The PDK used here is IHP SG13G2 with a modified .lib file: the timing, capacitance and power values were changed, while the .lef, .gds and wire RC files are unchanged. All results below are for the modified .lib, and differ from what the original PDK gives.

[src/rtl/hood_mode_ctrl.sv]
// Range-hood operating-mode controller: power/menu/level/hurricane/self-clean
// sequencing, seconds countdown, and fan-usage tracking for the cleaning reminder.
module hood_mode_ctrl #(
    parameter int unsigned HURRICANE_S = 60,
    parameter int unsigned CLEAN_S     = 180,
    parameter int unsigned REMIND_S    = 36000
) (
    input  logic       clk,
    input  logic       reset,
    input  logic       tick_1hz,
    input  logic       power_on,
    input  logic       btn_menu,
    input  logic       btn_l1,
    input  logic       btn_l2,
    input  logic       btn_l3,
    input  logic       btn_clean,
    output logic [2:0] mode,
    output logic [1:0] fan_level,
    output logic [7:0] countdown,
    output logic       hurricane_used,
    output logic       clean_remind,
    output logic       clean_done
);

    // state   | meaning
    // OFF     | power off
    // STANDBY | powered, fan idle
    // MENU    | waiting for a selection
    // LVL1/2  | steady extraction level 1 / 2
    // LVL3    | timed hurricane, drops to LVL2 on expiry
    // RET     | level-3 run-down after menu, then STANDBY
    // CLEAN   | timed self-clean, fan off
    typedef enum logic [2:0] {
        ST_OFF     = 3'd0,
        ST_STANDBY = 3'd1,
        ST_MENU    = 3'd2,
        ST_LVL1    = 3'd3,
        ST_LVL2    = 3'd4,
        ST_LVL3    = 3'd5,
        ST_RET     = 3'd6,
        ST_CLEAN   = 3'd7
    } state_t;

    localparam logic [7:0]  HURRICANE_LD = 8'(HURRICANE_S);
    localparam logic [7:0]  CLEAN_LD     = 8'(CLEAN_S);
    localparam logic [16:0] REMIND_TH    = 17'(REMIND_S);

    state_t      state_q, state_d;
    logic [1:0]  fan_level_q, fan_level_d;
    logic [7:0]  countdown_q, countdown_d;
    logic        hurricane_used_q, hurricane_used_d;
    logic        clean_remind_q, clean_remind_d;
    logic        clean_done_q, clean_done_d;
    logic [15:0] usage_q, usage_d;
    logic        expiry;

    always_comb begin
        state_d          = state_q;
        countdown_d      = countdown_q;
        hurricane_used_d = hurricane_used_q;
        clean_done_d     = 1'b0;
        usage_d          = usage_q;
        clean_remind_d   = ({1'b0, usage_q} >= REMIND_TH);
        // countdown is only ever non-zero in the timed states
        expiry           = tick_1hz && (countdown_q == 8'd1);

        if (tick_1hz && (fan_level_q != 2'd0) && (usage_q != 16'hFFFF))
            usage_d = usage_q + 16'd1;
        if (tick_1hz && (countdown_q > 8'd1))
            countdown_d = countdown_q - 8'd1;

        if (!power_on) begin
            state_d          = ST_OFF;
            countdown_d      = 8'd0;
            hurricane_used_d = 1'b0;
        end else if (expiry) begin
            countdown_d = 8'd0;
            case (state_q)
                ST_LVL3: state_d = ST_LVL2;
                ST_CLEAN: begin
                    state_d      = ST_STANDBY;
                    clean_done_d = 1'b1;
                    usage_d      = 16'd0;
                end
                default: state_d = ST_STANDBY;
            endcase
        end else begin
            case (state_q)
                ST_OFF: state_d = ST_STANDBY;
                ST_STANDBY: if (btn_menu) state_d = ST_MENU;
                ST_MENU: begin
                    if (btn_menu) begin
                        state_d = ST_STANDBY;
                    end else if (btn_clean) begin
                        state_d     = ST_CLEAN;
                        countdown_d = CLEAN_LD;
                    end else if (btn_l3) begin
                        if (!hurricane_used_q) begin
                            state_d          = ST_LVL3;
                            countdown_d      = HURRICANE_LD;
                            hurricane_used_d = 1'b1;
                        end
                    end else if (btn_l2) begin
                        state_d = ST_LVL2;
                    end else if (btn_l1) begin
                        state_d = ST_LVL1;
                    end
                end
                ST_LVL1, ST_LVL2: begin
                    // higher-priority ignored buttons still swallow l1/l2
                    if (btn_menu)
                        state_d = ST_STANDBY;
                    else if (!btn_clean && !btn_l3) begin
                        if (btn_l2)
                            state_d = ST_LVL2;
                        else if (btn_l1)
                            state_d = ST_LVL1;
                    end
                end
                ST_LVL3: begin
                    if (btn_menu) begin
                        state_d     = ST_RET;
                        countdown_d = HURRICANE_LD;
                    end
                end
                default: state_d = state_q;
            endcase
        end

        case (state_d)
            ST_LVL1:         fan_level_d = 2'd1;
            ST_LVL2:         fan_level_d = 2'd2;
            ST_LVL3, ST_RET: fan_level_d = 2'd3;
            default:         fan_level_d = 2'd0;
        endcase
    end

    always_ff @(posedge clk or posedge reset) begin
        if (reset) begin
            state_q          <= ST_OFF;
            fan_level_q      <= 2'd0;
            countdown_q      <= 8'd0;
            hurricane_used_q <= 1'b0;
            clean_remind_q   <= 1'b0;
            clean_done_q     <= 1'b0;
            usage_q          <= 16'd0;
        end else begin
            state_q          <= state_d;
            fan_level_q      <= fan_level_d;
            countdown_q      <= countdown_d;
            hurricane_used_q <= hurricane_used_d;
            clean_remind_q   <= clean_remind_d;
            clean_done_q     <= clean_done_d;
            usage_q          <= usage_d;
        end
    end

    assign mode           = state_q;
    assign fan_level      = fan_level_q;
    assign countdown      = countdown_q;
    assign hurricane_used = hurricane_used_q;
    assign clean_remind   = clean_remind_q;
    assign clean_done     = clean_done_q;

endmodule
[config.mk]
export PLATFORM = ihp-sg13g2
export DESIGN_NAME = hood_mode_ctrl
export DESIGN_NICKNAME = d
export VERILOG_FILES = /design/src/rtl/hood_mode_ctrl.sv
export SDC_FILE = /design/constraint.sdc
export NUM_CORES = 1
export LEC_CHECK = 0
export ABC_AREA = 1
export BUFFER_PORTS_ARGS = -buffer_cell sg13g2_buf_2
export CORE_UTILIZATION = 45
export DETAILED_ROUTE_END_ITERATION = 7
export LIB_FILES = /design/modified/sg13g2_stdcell_typ_1p20V_25C.lib
export PLACE_DENSITY_LB_ADDON = 0.15
export SYNTH_ARGS = -nofsm -noshare
export SYNTH_HDL_FRONTEND = slang
export SYNTH_SLANG_ARGS = --single-unit
[constraint.sdc]
create_clock -name clk -period 2.15 [get_ports clk]
set_input_delay 0.215 -clock clk [delete_from_list [all_inputs] [get_ports clk]]
set_output_delay 0.215 -clock clk [all_outputs]
set_load 0.1 [all_outputs]
[ihp-sg13g2_excerpts/config.mk]
# Some lines of ihp-sg13g2/config.mk
# The design's config.mk overrides what is set with ?=.
export DONT_USE_CELLS += \
sg13g2_lgcp_1 \
sg13g2_sighold \
sg13g2_slgcp_1 \
sg13g2_dfrbp_2
export IO_PLACER_V ?= Metal2
export IO_PLACER_H ?= Metal3
export CORE_MARGIN ?= 17.5
export PLACE_DENSITY ?= 0.65
export MIN_ROUTING_LAYER    ?= Metal2
export MAX_ROUTING_LAYER    ?= Metal5
[ihp-sg13g2_excerpts/tech.lef]
# Some lines of ihp-sg13g2/lef/sg13g2_tech.lef
LAYER Metal1
  TYPE ROUTING ;
  DIRECTION HORIZONTAL ;
  PITCH 0.42 ;
  WIDTH 0.16 ;
END Metal1
LAYER Metal2
  TYPE ROUTING ;
  DIRECTION VERTICAL ;
  PITCH 0.48 ;
  WIDTH 0.20 ;
END Metal2
LAYER Metal3
  TYPE ROUTING ;
  DIRECTION HORIZONTAL ;
  PITCH 0.42 ;
  WIDTH 0.20 ;
END Metal3
LAYER Metal4
  TYPE ROUTING ;
  DIRECTION VERTICAL ;
  PITCH 0.48 ;
  WIDTH 0.20 ;
END Metal4
LAYER Metal5
  TYPE ROUTING ;
  DIRECTION HORIZONTAL ;
  PITCH 0.42 ;
  WIDTH 0.20 ;
END Metal5
# Some lines of ihp-sg13g2/lef/sg13g2_stdcell.lef
SITE CoreSite
  CLASS CORE ;
  SIZE 0.48 BY 3.78 ;
END CoreSite
[ihp-sg13g2_excerpts/setRC.tcl]
# Some lines of ihp-sg13g2/setRC.tcl
# kohm/um and pF/um, for estimates until the routed wires are extracted.
set_layer_rc -layer Metal2 -resistance 2.53519E-03 -capacitance 1.69121E-04
set_layer_rc -layer Metal3 -resistance 1.54329E-03 -capacitance 1.82832E-04
set_layer_rc -layer Metal4 -resistance 6.31424E-04 -capacitance 1.66454E-04
set_layer_rc -layer Metal5 -resistance 6.84051E-04 -capacitance 8.57431E-05
set_wire_rc -signal -resistance 2.07259E-03 -capacitance 1.73072E-04
set_wire_rc -clock -resistance 2.48603E-03 -capacitance 1.44812E-04
[ihp-sg13g2_excerpts/modified/cells.lib]
/* Modified .lib (not the original IHP SG13G2 values) */
/* An excerpt, not the whole library; the values are the modified ones that the flow read. It holds,
   for a selection of cell families, the type with the most total area after synthesis of the first
   run. It also covers part of the worst setup path after synthesis of the first run. Some of that
   path's arcs have their delay table, with only the index points near the path's slews and loads.
   Where several tables fit an arc's edges, the slowest sets its delay; tables that set no delay on
   this path are left out. The other tables are samples, cut to their first index points. Other
   cells, attributes and tables are omitted. */
/* /design/modified/sg13g2_stdcell_typ_1p20V_25C.lib (modified) */
library (sg13g2_stdcell_typ_1p20V_25C) {
  delay_model : table_lookup;
  capacitive_load_unit (1,pf);
  leakage_power_unit : "1pW";
  time_unit : "1ns";
  voltage_unit : "1V";
  nom_voltage : 1.2;
  power_lut_template (POWER_7x7ds1) {
    variable_1 : input_transition_time;
    variable_2 : total_output_net_capacitance;
  }
  lu_table_template (TIMING_DELAY_7x7ds1) {
    variable_1 : input_net_transition;
    variable_2 : total_output_net_capacitance;
  }
  power_lut_template (passive_POWER_7x1ds1) {
    variable_1 : input_transition_time;
  }
  cell (sg13g2_a21oi_1) {
    area : 9.072;
    cell_leakage_power : 97.3055;
    pin (Y) {
      direction : "output";
      function : "!((A1*A2)+B1)";
      timing () {
        related_pin : "A1";
        timing_sense : negative_unate;
        timing_type : combinational;
        cell_rise (TIMING_DELAY_7x7ds1) {
          index_1 ("0.0186, 0.0966");
          index_2 ("0.001, 0.0234");
          values ( \
            "0.0830311, 0.316304", \
            "0.128587, 0.373757" \
          );
        }
      }
    }
    pin (A1) {
      direction : "input";
      capacitance : 0.00280295;
      rise_capacitance : 0.00277691;
      fall_capacitance : 0.00282899;
    }
    pin (A2) {
      direction : "input";
      capacitance : 0.00283603;
      rise_capacitance : 0.00287911;
      fall_capacitance : 0.00279294;
    }
    pin (B1) {
      direction : "input";
      capacitance : 0.00267681;
      rise_capacitance : 0.00274238;
      fall_capacitance : 0.00261124;
    }
  }
  cell (sg13g2_buf_8) {
    area : 23.5872;
    cell_leakage_power : 595.713;
    pin (X) {
      direction : "output";
      function : "A";
      timing () {
        related_pin : "A";
        timing_sense : positive_unate;
        timing_type : combinational;
        cell_rise (TIMING_DELAY_7x7ds1) {
          index_1 ("0.3294, 0.6408");
          index_2 ("0.001, 0.1872, 0.312");
          values ( \
            "0.273842, 0.417031, 0.494053", \
            "0.361134, 0.521332, 0.597103" \
          );
        }
      }
    }
    pin (A) {
      direction : "input";
      capacitance : 0.00625302;
      rise_capacitance : 0.00635746;
      fall_capacitance : 0.00614859;
    }
  }
  cell (sg13g2_dfrbpq_1) {
    area : 48.9888;
    cell_leakage_power : 433.939;
    pin (Q) {
      direction : "output";
      function : "IQ";
      timing () {
        related_pin : "CLK";
        timing_sense : non_unate;
        timing_type : rising_edge;
        cell_rise (TIMING_DELAY_7x7ds1) {
          index_1 ("0.0186, 0.0966");
          index_2 ("0.0648, 0.108");
          values ( \
            "0.468071, 0.634235", \
            "0.520758, 0.687031" \
          );
        }
      }
    }
    pin (CLK) {
      direction : "input";
      capacitance : 0.00290816;
      rise_capacitance : 0.00311782;
      fall_capacitance : 0.00266357;
      internal_power () {
        rise_power (passive_POWER_7x1ds1) {
          index_1 ("0.0186, 0.0966, 0.174");
          values ( \
            "0.0175644, 0.0169502, 0.0169922" \
          );
        }
      }
    }
    pin (D) {
      direction : "input";
      capacitance : 0.0014906;
      rise_capacitance : 0.00148001;
      fall_capacitance : 0.00150121;
    }
    pin (RESET_B) {
      direction : "input";
      capacitance : 0.00534099;
      rise_capacitance : 0.00535142;
      fall_capacitance : 0.0053323;
    }
    ff (IQ,IQN) {
      clear : "RESET_B'";
      clocked_on : "CLK";
      next_state : "D";
    }
  }
  cell (sg13g2_inv_1) {
    area : 5.4432;
    cell_leakage_power : 52.2927;
    pin (Y) {
      direction : "output";
      function : "!(A)";
      timing () {
        related_pin : "A";
        timing_sense : negative_unate;
        timing_type : combinational;
        cell_rise (TIMING_DELAY_7x7ds1) {
          index_1 ("0.0186, 0.0966, 0.174");
          index_2 ("0.001, 0.0234");
          values ( \
            "0.0250889, 0.103574", \
            "0.0485967, 0.155402", \
            "0.0603403, 0.196457" \
          );
        }
      }
      internal_power () {
        related_pin : "A";
        rise_power (POWER_7x7ds1) {
          index_1 ("0.0186, 0.0966");
          index_2 ("0.001, 0.0234, 0.039");
          values ( \
            "0.00194351, 0.00249924, 0.0024916", \
            "0.00194294, 0.00218989, 0.00228801" \
          );
        }
      }
    }
    pin (A) {
      direction : "input";
      capacitance : 0.00289612;
      rise_capacitance : 0.00294839;
      fall_capacitance : 0.00284387;
    }
  }
  cell (sg13g2_nand2_1) {
    area : 7.2576;
    cell_leakage_power : 81.2456;
    pin (Y) {
      direction : "output";
      function : "!(A*B)";
      timing () {
        related_pin : "B";
        timing_sense : negative_unate;
        timing_type : combinational;
        cell_fall (TIMING_DELAY_7x7ds1) {
          index_1 ("0.0186, 0.0966, 0.174");
          index_2 ("0.001, 0.0234, 0.039");
          values ( \
            "0.0532926, 0.194826, 0.291626", \
            "0.0907355, 0.250891, 0.348883", \
            "0.112436, 0.298466, 0.401283" \
          );
        }
      }
    }
    pin (A) {
      direction : "input";
      capacitance : 0.00300137;
      rise_capacitance : 0.00304475;
      fall_capacitance : 0.00295799;
    }
    pin (B) {
      direction : "input";
      capacitance : 0.00309724;
      rise_capacitance : 0.00321987;
      fall_capacitance : 0.00297461;
    }
  }
  cell (sg13g2_nor2_1) {
    area : 7.2576;
    cell_leakage_power : 87.8989;
    pin (Y) {
      direction : "output";
      function : "!(A+B)";
    }
    pin (A) {
      direction : "input";
      capacitance : 0.00264539;
      rise_capacitance : 0.0026206;
      fall_capacitance : 0.00267019;
    }
    pin (B) {
      direction : "input";
      capacitance : 0.00253958;
      rise_capacitance : 0.00260371;
      fall_capacitance : 0.00247545;
    }
  }
  cell (sg13g2_nor3_1) {
    area : 9.072;
    pin (Y) {
      direction : "output";
      function : "!(A+B+C)";
      timing () {
        related_pin : "C";
        timing_sense : negative_unate;
        timing_type : combinational;
        cell_rise (TIMING_DELAY_7x7ds1) {
          index_1 ("0.0186, 0.0966");
          index_2 ("0.001, 0.0234");
          values ( \
            "0.0863029, 0.401768", \
            "0.125487, 0.447952" \
          );
        }
      }
    }
    pin (A) {
      direction : "input";
      capacitance : 0.00261955;
      rise_capacitance : 0.00258401;
      fall_capacitance : 0.00265508;
    }
    pin (B) {
      direction : "input";
      capacitance : 0.00262937;
      rise_capacitance : 0.00262101;
      fall_capacitance : 0.00263774;
    }
    pin (C) {
      direction : "input";
      capacitance : 0.00252192;
      rise_capacitance : 0.00258928;
      fall_capacitance : 0.00245457;
    }
  }
  cell (sg13g2_o21ai_1) {
    area : 9.072;
    cell_leakage_power : 115.242;
    pin (Y) {
      direction : "output";
      function : "!((A1+A2)*B1)";
      timing () {
        related_pin : "B1";
        timing_sense : negative_unate;
        timing_type : combinational;
        when : "(!A1 * A2)";
        cell_rise (TIMING_DELAY_7x7ds1) {
          index_1 ("0.0186, 0.0966");
          index_2 ("0.001, 0.0234");
          values ( \
            "0.0285703, 0.113211", \
            "0.0544913, 0.160509" \
          );
        }
      }
      internal_power () {
        related_pin : "B1";
        rise_power (POWER_7x7ds1) {
          index_1 ("0.0186, 0.0966, 0.174");
          index_2 ("0.001, 0.0234");
          values ( \
            "0.00186423, 0.00242956", \
            "0.00169541, 0.00216974", \
            "0.00185863, 0.00201051" \
          );
        }
      }
    }
    pin (A1) {
      direction : "input";
      capacitance : 0.00330412;
      rise_capacitance : 0.0033949;
      fall_capacitance : 0.00321334;
    }
    pin (A2) {
      direction : "input";
      capacitance : 0.00327379;
      rise_capacitance : 0.00345699;
      fall_capacitance : 0.00309059;
    }
    pin (B1) {
      direction : "input";
      capacitance : 0.00314544;
      rise_capacitance : 0.00323363;
      fall_capacitance : 0.00305725;
    }
  }
  cell (sg13g2_or2_1) {
    area : 9.072;
    cell_leakage_power : 179.236;
    pin (X) {
      direction : "output";
      function : "(A+B)";
      timing () {
        related_pin : "A";
        timing_sense : positive_unate;
        timing_type : combinational;
        cell_rise (TIMING_DELAY_7x7ds1) {
          index_1 ("0.0186, 0.0966");
          index_2 ("0.001, 0.0234");
          values ( \
            "0.0687674, 0.149256", \
            "0.114107, 0.195234" \
          );
        }
      }
    }
    pin (A) {
      direction : "input";
      capacitance : 0.00239469;
      rise_capacitance : 0.00238552;
      fall_capacitance : 0.00240384;
    }
    pin (B) {
      direction : "input";
      capacitance : 0.00222821;
      rise_capacitance : 0.00227849;
      fall_capacitance : 0.00217791;
    }
  }
  cell (sg13g2_xnor2_1) {
    area : 14.5152;
    cell_leakage_power : 173.343;
    pin (Y) {
      direction : "output";
      function : "!(A^B)";
      timing () {
        related_pin : "A";
        timing_sense : non_unate;
        timing_type : combinational;
        cell_rise (TIMING_DELAY_7x7ds1) {
          index_1 ("0.0186, 0.0966, 0.174");
          index_2 ("0.001, 0.0234");
          values ( \
            "0.0625555, 0.214377", \
            "0.0942285, 0.25137", \
            "0.113904, 0.283322" \
          );
        }
      }
    }
    pin (A) {
      direction : "input";
      capacitance : 0.00522826;
      rise_capacitance : 0.00525913;
      fall_capacitance : 0.0051974;
    }
    pin (B) {
      direction : "input";
      capacitance : 0.00473213;
      rise_capacitance : 0.00475194;
      fall_capacitance : 0.00471232;
    }
  }
}
(results with the modified .lib)
Word level (Yosys, flattened, before mapping)
Index checks and enable logic that the tools add are counted.

Word-level logic and storage cells: 77. Flip-flop bits (word level): 32.

$lt $le $gt $ge: 2. Add/subtract/negate cells: 2. Equal/unequal tests: 17. Reductions and logical operators: 12. Muxes and demuxes: 37.

Operators by type and width (number): $mux 16 (4); $mux 8 (8); $mux 3 (13); $eq 3x3->1 const B (6); $add 16x1->16 const B (1); $ge 16x16->1 const B (1); $ne 16x16->1 const B (1); $pmux 8 s2 (1); $pmux 3 s5 (1); $eq 3x2->1 const B (3); $mux 1 (9); $eq 8x1->1 const B (1); $gt 8x1->1 const B (1); $sub 8x1->8 const B (1); $ne 2x2->1 const B (3); $pmux 2 s3 (1); $logic_and 1x1->1 (5); $reduce_and 5->1 (1); $ne 2x1->1 const B (2); $reduce_or 2->1 (2); $eq 3x1->1 const B (1); $logic_not 3->1 (1); $logic_not 1->1 (2); $reduce_bool 2->1 (1).

Longest topological paths before layout
Gate-level depths: netlist of the first run.

Depth after elaboration: 11. Gate-level depth with buffers: 12. Depth with buffers taken out: 12.

Least setup slack after synthesis of the first run
OpenSTA, ideal clock, no wires.

Kind: register -> register. Start: register state_q[1] (netlist: mode[1]). End: register fan_level_q[0] (netlist: fan_level[0]). Path buffers: 1. Data required time: 1969 ps. Setup slack: -38 ps. Data arrival time: 2007 ps. Cell stages (with the launch flop): 12. Cell sequence: dfrbpq_1 > buf_8 > nand2_1 > nor3_2 > inv_1 > nor3_1 > o21ai_1 > inv_1 > o21ai_1 > inv_1 > nand3_1 > o21ai_1.

Longest elaborated chain between the ends: 11. Elaborated cells on any way between the ends: 27. Those cells by class: eq/ne (9); mux (15); reduce/logical (3).

Ends and longest elaborated chain: start, declared (line 48) `state_t state_q, state_d;`; start signal, assigned (line 148) `state_q <= state_d;`; $mux 3 (line 105, 116); $mux 3 (line 114) `if (btn_l2)`; $mux 3 (line 97) `end else if (btn_l3) begin`; $mux 3 (line 94) `end else if (btn_clean) begin`; $mux 3 (line 92) `if (btn_menu) begin`; $pmux 3 s5 * (line 88) `case (state_q)`; $mux 3 * (line 76) `end else if (expiry) begin`; $mux 3 * (line 72) `if (!power_on) begin`; net state_d[1] (line 48); $eq 3x3->1 (line 130) `case (state_d)`; $reduce_or 2->1 (line 130); $pmux 2 s3 * (line 130); net fan_level_d[0] (line 49) `logic [1:0] fan_level_q, fan_level_d;`; end signal, assigned (line 149) `fan_level_q <= fan_level_d;`; end, declared (line 49).

The timed path passes the listed nets; every way through them passes the cells marked *. A chain may end at the register's enable or synchronous reset.

Final worst setup path of the first run
Start: register countdown_q[5] (netlist: countdown[5]). End: register usage_q[5].

Longest elaborated chain between the ends: 4.

Ends and longest elaborated chain: start, declared (line 50) `logic [7:0] countdown_q, countdown_d;`; start signal, assigned (line 150) `countdown_q <= countdown_d;`; $eq 8x1->1 (line 65) `expiry = tick_1hz && (countdown_q == 8'd1);`; $logic_and 1x1->1 (line 65); $mux 16 (line 76); $mux 16 (line 72); net usage_d[5] (line 54) `logic [15:0] usage_q, usage_d;`; end signal, assigned (line 154) `usage_q <= usage_d;`; end, declared (line 54).

The timed path passes the listed nets, and every way through them passes these cells.

The excerpt's cells in the synthesized netlist of the first run
Cells by type: dfrbpq_1 (number 32, total area 1567.6 sq um); o21ai_1 (number 37, total area 335.7 sq um); inv_1 (number 56, total area 304.8 sq um); nand2_1 (number 33, total area 239.5 sq um); nor2_1 (number 22, total area 159.7 sq um); nor3_1 (number 10, total area 90.7 sq um); a21oi_1 (number 9, total area 81.6 sq um); xnor2_1 (number 5, total area 72.6 sq um); buf_8 (number 1, total area 23.6 sq um); or2_1 (number 2, total area 18.1 sq um); other types (13) (number 46, total area 502.6 sq um); all cells (number 253, total area 3396.6 sq um).

Worst setup path after synthesis of the first run, arc by arc
OpenSTA, ideal clock, no wires.

Kind: register -> register. Clock arrival at the launching flip-flop: 0.0000 ns.

Arc by arc: dfrbpq_1 (arc CLK->Q, edges rise->rise, input slew 0.0000 ns, fanout 2, output load 0.1064 pF, cell delay 0.6153 ns, output arrival 0.6153 ns); buf_8 (arc A->X, edges rise->rise, input slew 0.6056 ns, fanout 8, output load 0.0328 pF, cell delay 0.3783 ns, output arrival 0.9936 ns); nand2_1 (arc B->Y, edges rise->fall, input slew 0.0954 ns, fanout 2, output load 0.0072 pF, cell delay 0.1343 ns, output arrival 1.1279 ns); nor3_2 (arc C->Y, edges fall->rise, input slew 0.1091 ns, fanout 2, output load 0.0060 pF, cell delay 0.1498 ns, output arrival 1.2776 ns); inv_1 (arc A->Y, edges rise->fall, input slew 0.1844 ns, fanout 4, output load 0.0126 pF, cell delay 0.1285 ns, output arrival 1.4061 ns); nor3_1 (arc C->Y, edges fall->rise, input slew 0.0922 ns, fanout 1, output load 0.0035 pF, cell delay 0.1586 ns, output arrival 1.5647 ns); o21ai_1 (arc A2->Y, edges rise->fall, input slew 0.1469 ns, fanout 1, output load 0.0028 pF, cell delay 0.0877 ns, output arrival 1.6524 ns); inv_1 (arc A->Y, edges fall->rise, input slew 0.0509 ns, fanout 1, output load 0.0035 pF, cell delay 0.0447 ns, output arrival 1.6971 ns); o21ai_1 (arc A2->Y, edges rise->fall, input slew 0.0353 ns, fanout 3, output load 0.0089 pF, cell delay 0.0855 ns, output arrival 1.7826 ns); inv_1 (arc A->Y, edges fall->rise, input slew 0.1009 ns, fanout 2, output load 0.0045 pF, cell delay 0.0663 ns, output arrival 1.8489 ns); nand3_1 (arc A->Y, edges rise->fall, input slew 0.0522 ns, fanout 1, output load 0.0031 pF, cell delay 0.1032 ns, output arrival 1.9520 ns); o21ai_1 (arc B1->Y, edges fall->rise, input slew 0.0921 ns, fanout 1, output load 0.0015 pF, cell delay 0.0552 ns, output arrival 2.0073 ns).

Data arrival time: 2.0073 ns. Data required time: 1.9692 ns. Setup slack: -0.0380 ns.

(results with the modified .lib)
==> metrics, run 1 <==
grt Metal2 use 13.99%; Slew Limit Fails 0; die height 121.9 um; VDD IR max 5.035 mV; worst setup skew after layout 0.01369 ns; Max Clk Rate about 510 MHz; Synth cell types 23; total gr overflow 0; Final Net Count 309; Relative slew margins around 82%; Tap Count 0; Avg WL per Cell about 19 um; drt first pass iters 4; Root Buffer buf_4; Final Hold Violating Endpoints 0; largest net degree at the start of global routing 9; total die area between 10000 and 15000 sq um; final setup TNS 0 ns; CTS Buf Count 9; FF+latch count, synth 32; Overall Global Routing Usage 5.822%; vias per inst 5.355; Setup crit end kind flop; measured slew at the worst slew-check pin 0.4525 ns; initial core utilization 47.27%; Global Route Metal4 Usage 0.09646%; vias in the first global route 1696; Post-Syn Instances between 200 and 300; minimum clock period 1.948 ns; 1st-iter DRT viols a little under 50; GP Congestion 0.4702; cell accounting for the most synthesized area dfrbpq_1; Inserted Diodes 0; maxcap violations 0; Most Crowded Layer GR Metal2; RSZ-0062 raised after global routing no; synthesis-to-finish area growth 13.84%; Die X around 120 um; # H-tree levels 3; mapped cell area 3397 sq um; Register Area 1575 sq um; mean area per synthesized cell 13.43 sq um; Syn. warnings 1; Hold/Removal Path Class primary input to flop; DRC 0; Power Density 683.2 nW/um^2; Synth top area share 46.15%; footprint of the multi-input gates approximately 1500 sq um; CTS tree done; port buffer count 24; type of the worst setup path flop to flop; top cells by area, synth dfrbpq_1, o21ai_1, inv_1; via count 1628; core area 7185 sq um; sequential share of the synthesized area between 40% and 50%; CTS Hold Bufs 0; clock-pin slew on the worst setup and hold paths 0.07 ns; min-delay src power_on; antenna violations before repair 0; Final period util about nine tenths; Metal3 GRT Util 9.693%; Critical Path AT 2.17 ns; dpl hpwl 4421 um; final worst slack approximately 0.20 ns; first-pass GRT wire length 9338 um; Leak Pwr 188.0 nW; clk sinks 32; worst r2r src countdown[5]$_DFF_PP0_; Detail Route Antenna Nets 0; Clock Latency Late Sink 0.41 ns; # IOs 25; status completed; CP Launch Type flop; Post-Route WL roughly 5700 um; fill count 447; endpoints failing setup 0; Synth Net Count 262; CP required 2.37 ns; pins over their fanout limit 0; crit path from countdown[5]$_DFF_PP0_; share of layout cells above drive strength 1 about 20%; Max Root-Sink Buffers 2; Rows 22; CP Max Fanout 8; post-place setup slack about 0.21 ns
-- worst paths after layout --
check                                              to  slack (ns)  depth (start not counted)
min                        hurricane_used$_DFFE_PP0P_        0.14                          3
max reg2reg                      usage_q[5]$_DFF_PP0_        0.20                         10
min in group asynchronous      countdown[0]$_DFF_PP0_        0.25                          2
min reg2reg                    clean_remind$_DFF_PP0_        0.44                          2
max in group asynchronous      countdown[1]$_DFF_PP0_        1.25                          3
max                              usage_q[5]$_DFF_PP0_        0.20                         10
-- stage by stage --
| stage | total power, mW | util [%] | cell area (sq um) | cells | hold slack [ns] |
|---|---|---|---|---|---|
| final | 2.642 | 53.81 | 3866 | 304 | 0.1408 |
| after global routing | 2.747 | 53.81 | 3866 | 304 | 0.1176 |
| after CTS | 2.653 | 53.56 | 3848 | 302 | 0.1210 |
| after detailed placement | 2.266 | 51.14 | 3674 | 287 | 0.4226 |
| after global placement | 2.266 | 51.14 | 3674 | 287 | 0.4179 |
| after floorplan | 2.125 | - | 3400 | 253 | 0.3696 |
-- where the power goes --
group	switching, mW	total [mW]	internal, mW
Clock	0.138	0.399	0.261
Combinational	0.458	0.674	0.215
Sequential	0.0643	1.57	1.50
-- logic make-up after synthesis --
family / share of synthesized area [%]
and+or+nand+nor: 28.37
buffers and inverters: 11.06
AOI/OAI and AO/OA: 12.29
DFF: 46.15
xor gates and xnor gates: 2.137
-- cell type report --
class	count	area share, %
sequential	32	40.73
multi-input combinational	159	37.59
timing repair buffer	37	8.071
clock buffer	15	4.505
inverter	61	9.104
-- critical path: stages (launching register included) --
cell,delay (ns)
dfrbpq_1,0.30
nor2_2,0.12
nand2_2,0.11
or2_1,0.15
nor2_2,0.15
nand2_2,0.16
nor4_2,0.31
inv_4,0.12
buf_1,0.18
nand2_1,0.08
a21oi_1,0.09
-- registers in the layout, summed over array words and instances, names as in the netlist --
signal and cells:
clean_done 1, usage_q 16, mode 3, countdown 8, fan_level 2, clean_remind 1, hurricane_used 1
-- cells in the mapped netlist, drive strengths merged --
library cell	count
a21oi	9
buf	1
dfrbpq	32
inv	61
nand2	37
nand2b	2
nand3	10
nand3b	1
nand4	3
nor2	30
nor2b	7
nor3	13
nor4	3
o21ai	37
or2	2
xnor2	5
-- timing repair --
action / CTS / global route
endpoints found under the setup margin: 0 / 1
gates resized for setup: 0 / 2
setup buffers: 0 / 2
-- cell usage in the layout (no fill, tap or decap), drive strengths merged --
master / n
or2: 2
nor2b: 7
nor3: 13
nand2b: 2
nand2: 37
nand3: 10
nand4: 3
nor2: 30
o21ai: 37
buf: 52
dfrbpq: 32
nor4: 3
xnor2: 5
a21oi: 9
inv: 61
nand3b: 1
-- per-layer routing --
layer   part of all wire, %  wire, um  vias up
Metal1                    -         -      921
Metal2                   51      2855      677
Metal3                   46      2592       30
Metal4                  3.6       204        0
Metal5                    0         0        -
Note: power is estimated with default switching activity, not from simulation.
==> run 2, diff against run 1 <==
Settings changed: CORE_MARGIN set to 24, GPL_TIMING_DRIVEN set to 0, RECOVER_POWER set to 25.
(results with the modified .lib)
==> run 2 against run 1 <==
  * Die area up 22%
  * Global-route usage down 1.1 points
  * Wire length up 3.7%
  * Via count up 3.7%
  * Critical path depth up 2
  * Non-clock buffer count up 3
  * Combinational power up 1%
  * Critical endpoint is now usage_q[9]$_DFF_PP0_
  * Largest cell class unchanged
==> metrics, run 2 (synthesis gave the netlist of run 1 again) <==
Final period util around 90%; CP required between 2 and 2.5 ns; RSZ-0062 raised after global routing no; Clock Latency Late Sink around 0.42 ns; Root Buffer buf_4; Final Net Count 312; Tap Count 0; drt first pass iters 4; Overall Global Routing Usage 4.768%; Relative slew margins 82.34%; final setup TNS 0 ns; total die area 18190 sq um; Setup crit end kind flop; GP Congestion 0.4593; total gr overflow 0; maxcap violations 0; minimum clock period 1.954 ns; vias in the first global route between 1500 and 2000; status completed; Worst Hold Margin about 0.14 ns; type of the worst setup path flop to flop; clock-pin slew on the worst setup and hold paths 0.07 ns; via count 1689; # IOs 25; footprint of the multi-input gates 1457 sq um; Detail Route Antenna Nets 0; VDD IR max ~5.2 mV; # H-tree levels 3; Max Clk Rate 511.8 MHz; CP Max Fanout 8; Biggest register usage_q; worst setup skew after layout roughly 0.011 ns; fill count 440; Avg WL per Cell 19.09 um; clk sinks 32; dpl hpwl 4565 um; Critical Path AT 2.23 ns; commonest non-fill, non-tap cell in the layout inv_1; pins over their fanout limit 0; Post-Route WL 5862 um; first-pass GRT wire length 9547 um; Final Hold Violating Endpoints 0; largest net degree at the start of global routing 9; 1st-iter DRT viols 88; CP Launch Type flop; Power Density 674.7 nW/um^2; antenna violations before repair 0; share of layout cells above drive strength 1 20.85%; vias per inst 5.502; Rows 22; CTS tree done; core area roughly 7200 sq um; Register Area about 1600 sq um; synthesis-to-finish area growth 15.76%; endpoints failing setup 0; DRC 0; measured slew at the worst slew-check pin 0.4427 ns; Leak Pwr ~190 nW; initial core utilization 47.01%; most frequent cells in the layout inv_1, o21ai_1, nand2_1, dfrbpq_1, buf_2; Die X 134.9 um; die height 134.9 um; max FFs per register 16; Max Root-Sink Buffers 2; CTS Buf Count 9; Slew Limit Fails 0; Inserted Diodes 0; Hold/Removal Path Class primary input to flop; port buffer count 24
run 2: cell count changes in the layout (fill, tap and decap cells not counted):
| cell | delta |
|---|---|
| buf_8 | +2 |
| nand2_2 | +1 |
| nand2_1 | -1 |
| buf_4 | +1 |
run 2: final timing paths:
path                                   startpoint                    endpoint  slack [ns]  cells after the start
setup / recovery           countdown[5]$_DFF_PP0_        usage_q[9]$_DFF_PP0_        0.20                     12
hold / removal                           power_on  hurricane_used$_DFFE_PP0P_        0.14                      3
setup reg to reg           countdown[5]$_DFF_PP0_        usage_q[9]$_DFF_PP0_        0.20                     12
hold reg to reg             usage_q[15]$_DFF_PP0_      clean_remind$_DFF_PP0_        0.44                      2
max in group asynchronous                   reset      countdown[4]$_DFF_PP0_        0.65                      5
min in group asynchronous                   reset        usage_q[5]$_DFF_PP0_        0.35                      3
run 2: per-stage QoR:
step	instances	setup slack, ns	area, sq um	utilization, %	power, mW
floorplan	253	0.01469	3400	-	2.125
global placement	277	0.2264	3618	50.08	2.256
detailed placement	284	-0.03503	3669	50.78	2.265
CTS	299	0.02567	3850	53.29	2.655
global route	307	0.004113	3932	54.42	2.759
finish	307	0.1961	3932	54.42	2.653
run 2: layer usage:
metal | track usage, % | up-vias | wire length (um)
Metal2 | 12.19 | 728 | 3304
Metal3 | 7.432 | 36 | 2444
Metal1 | - | 925 | -
Metal4 | 0 | 0 | 113
Metal5 | 0 | - | 0
run 2: repair_timing:
item,4_1_cts,5_1_grt
setup buffers,0,8
pin swaps,1,7
resized for setup,2,6
gates cloned,0,0
hold buffers,0,0
setup endpoints to repair,6,13
run 2: critical path, cell delays in order (launching register included):
cell      delay, ns
dfrbpq_1       0.31
nor2_2         0.12
nand2_2        0.11
or2_1          0.15
nor2_2         0.15
nand2_2        0.16
nor4_2         0.32
inv_4          0.09
buf_8          0.18
nand2_1        0.07
inv_1          0.06
o21ai_1        0.05
inv_1          0.06
run 2: report_power, final:
group | switching (mW) | internal [mW] | total [mW]
Clock | 0.142 | 0.261 | 0.403
Combinational | 0.458 | 0.224 | 0.682
Sequential | 0.0640 | 1.50 | 1.57
Total | 0.664 | 1.99 | 2.65
run 2: area by class of cell:
cell class / count / share of cell area, %
Sequential cell: 32 / 40.06
Multi-Input combinational cell: 159 / 37.06
Timing Repair Buffer: 39 / 8.906
Inverter: 61 / 8.952
Buffer: 1 / 0.5999
Clock buffer: 15 / 4.430
==> run 3, diff against run 2 <==
Settings changed: CORE_MARGIN 24 to 22, REMOVE_ABC_BUFFERS set to 1.
(results with the modified .lib)
==> run 3 against run 2 <==
  * Count of clock-buffer cells in the layout fell by 6
  * Via count fell by 4.4%
  * Cell count fell by 3.6%
  * Combinational power fell by 1%
  * Sequential power barely moved
  * Core utilization fell by 0.81 points
  * Design area fell by 2.0%
  * Highest routed layer unchanged
==> metrics, run 3 (synthesis gave the netlist of run 1 again) <==
CP required roughly 2.4 ns; synthesis-to-finish area growth 13.41%; Leak Pwr 189.7 nW; drt first pass iters 4; Setup crit end kind flop; Final Net Count between 300 and 400; # H-tree levels 3; clock-pin slew on the worst setup and hold paths 0.08 ns; Max Clk Rate slightly above 500 MHz; Final Hold Violating Endpoints 0; Detail Route Antenna Nets 0; Post-Route WL 5862 um; most frequent cells in the layout inv_1, o21ai_1, nand2_1, dfrbpq_1; Inserted Diodes 0; total die area 17130 sq um; first-pass GRT wire length 9734 um; die height roughly 130 um; 1st-iter DRT viols 38; Critical Path Max Stage Delay 0.31 ns; DRC 0; max FFs per register 16; port buffer count 24; pins over their fanout limit 0; vias per inst ~5.5; RSZ-0062 raised after global routing no; Max stage delay cell, worst path dfrbpq_2; maxcap violations 0; Critical Path AT roughly 2.2 ns; Hold/Removal Path Class primary input to flop; Slew Limit Fails 0; core area between 7000 and 8000 sq um; Max Root-Sink Buffers 2; VDD IR max around 4 mV; Clock Latency Late Sink 0.42 ns; measured slew at the worst slew-check pin about 0.75 ns; CTS Hold Bufs 0; endpoints failing setup 0; share of layout cells above drive strength 1 21.62%; Overall Global Routing Usage 5.044%; antenna violations before repair 0; via count 1614; Relative slew margins 70.16%; CTS tree done; Root Buffer buf_4; # IOs 25; worst setup skew after layout 0.009805 ns; Tap Count 0; largest net degree at the start of global routing 9; minimum clock period 1.943 ns; Avg WL per Cell just under 20 um; clk sinks 32; type of the worst setup path flop to flop; vias in the first global route 1683; Worst Hold Margin between 0.1 and 0.15 ns; initial core utilization 47.27%; Die X 130.9 um; dpl hpwl approximately 4500 um; Power Density 674.4 nW/um^2; Final period util 90.37%; CP Launch Type flop; status completed; commonest non-fill, non-tap cell in the layout inv_1; critical path cell sequence nor2_2 > nand2_2 > or2_1 > nor2_2 > nand2_2 > nor4_2 > inv_4 > buf_8 > nand2_1 > inv_1 > o21ai_1 > inv_1; GP Congestion 0.4982; CTS Buf Count 9; Rows 22; Pwr Total 2.598 mW; CP Max Fanout 8; Biggest register usage_q; total gr overflow 0
## run 3: cell count changes in the layout (fill, tap and decap cells not counted)
cell	delta
buf_1	-9
buf_2	-2
dfrbpq_1	-1
dfrbpq_2	+1
inv_1	-1
inv_2	+1
## run 3: cell type report
type                       instances  area (sq um)
multi-input combinational        159          1457
timing repair buffer              35         333.9
sequential                        32          1577
fill                             435          3333
clock buffer                       9         130.6
inverter                          61         353.8
## run 3: metrics by stage
step                util [%]  cell area (sq um)  TNS [ns]  std cells  setup WS [ns]
global placement       49.97               3591         0        276         0.2295
finish                 53.61               3852         0        296         0.2071
global route           53.61               3852         0        296       0.001011
floorplan                  -               3373  -0.01341        252       -0.01341
CTS                    52.83               3796         0        294       0.001154
detailed placement     50.78               3649  -0.01601        284       -0.01601
## run 3: worst paths after layout
check	start	to	slack [ns]	depth (start not counted)
max	countdown[1]$_DFF_PP0_	usage_q[7]$_DFF_PP0_	0.21	12
min	power_on	hurricane_used$_DFFE_PP0P_	0.14	3
max reg2reg	countdown[1]$_DFF_PP0_	usage_q[7]$_DFF_PP0_	0.21	12
min reg2reg	usage_q[15]$_DFF_PP0_	clean_remind$_DFF_PP0_	0.44	2
max in group asynchronous	reset	countdown[7]$_DFF_PP0_	0.64	5
min in group asynchronous	reset	countdown[3]$_DFF_PP0_	0.34	3
## run 3: power breakdown
part	internal, mW	total (mW)	switching [mW]
Clock	0.217	0.352	0.135
Sequential	1.51	1.57	0.0635
Combinational	0.219	0.674	0.455
Total	1.94	2.60	0.654
## run 3: timing repair
item / in CTS / in global routing
pin swaps: 1 / 4
endpoints found under the hold margin: 0 / 0
resized for setup: 3 / 12
setup buffers: 1 / 2
endpoints found under the setup margin: 4 / 16
cloned: 0 / 0
## run 3: critical path: cells and delay by family (launching register included)
kind	cells	cell delay, ns
buf+inv	4	0.39
simple gates	7	1.06
flops	1	0.31
compound gates	1	0.05
## run 3: layer usage
metal / global-route usage (%) / vias to the layer above / wire length [um]
Metal3: 8.062 / 21 / 2670
Metal5: 0 / - / 0
Metal2: 12.68 / 688 / 3118
Metal4: 0 / 0 / 73
Metal1: - / 905 / -
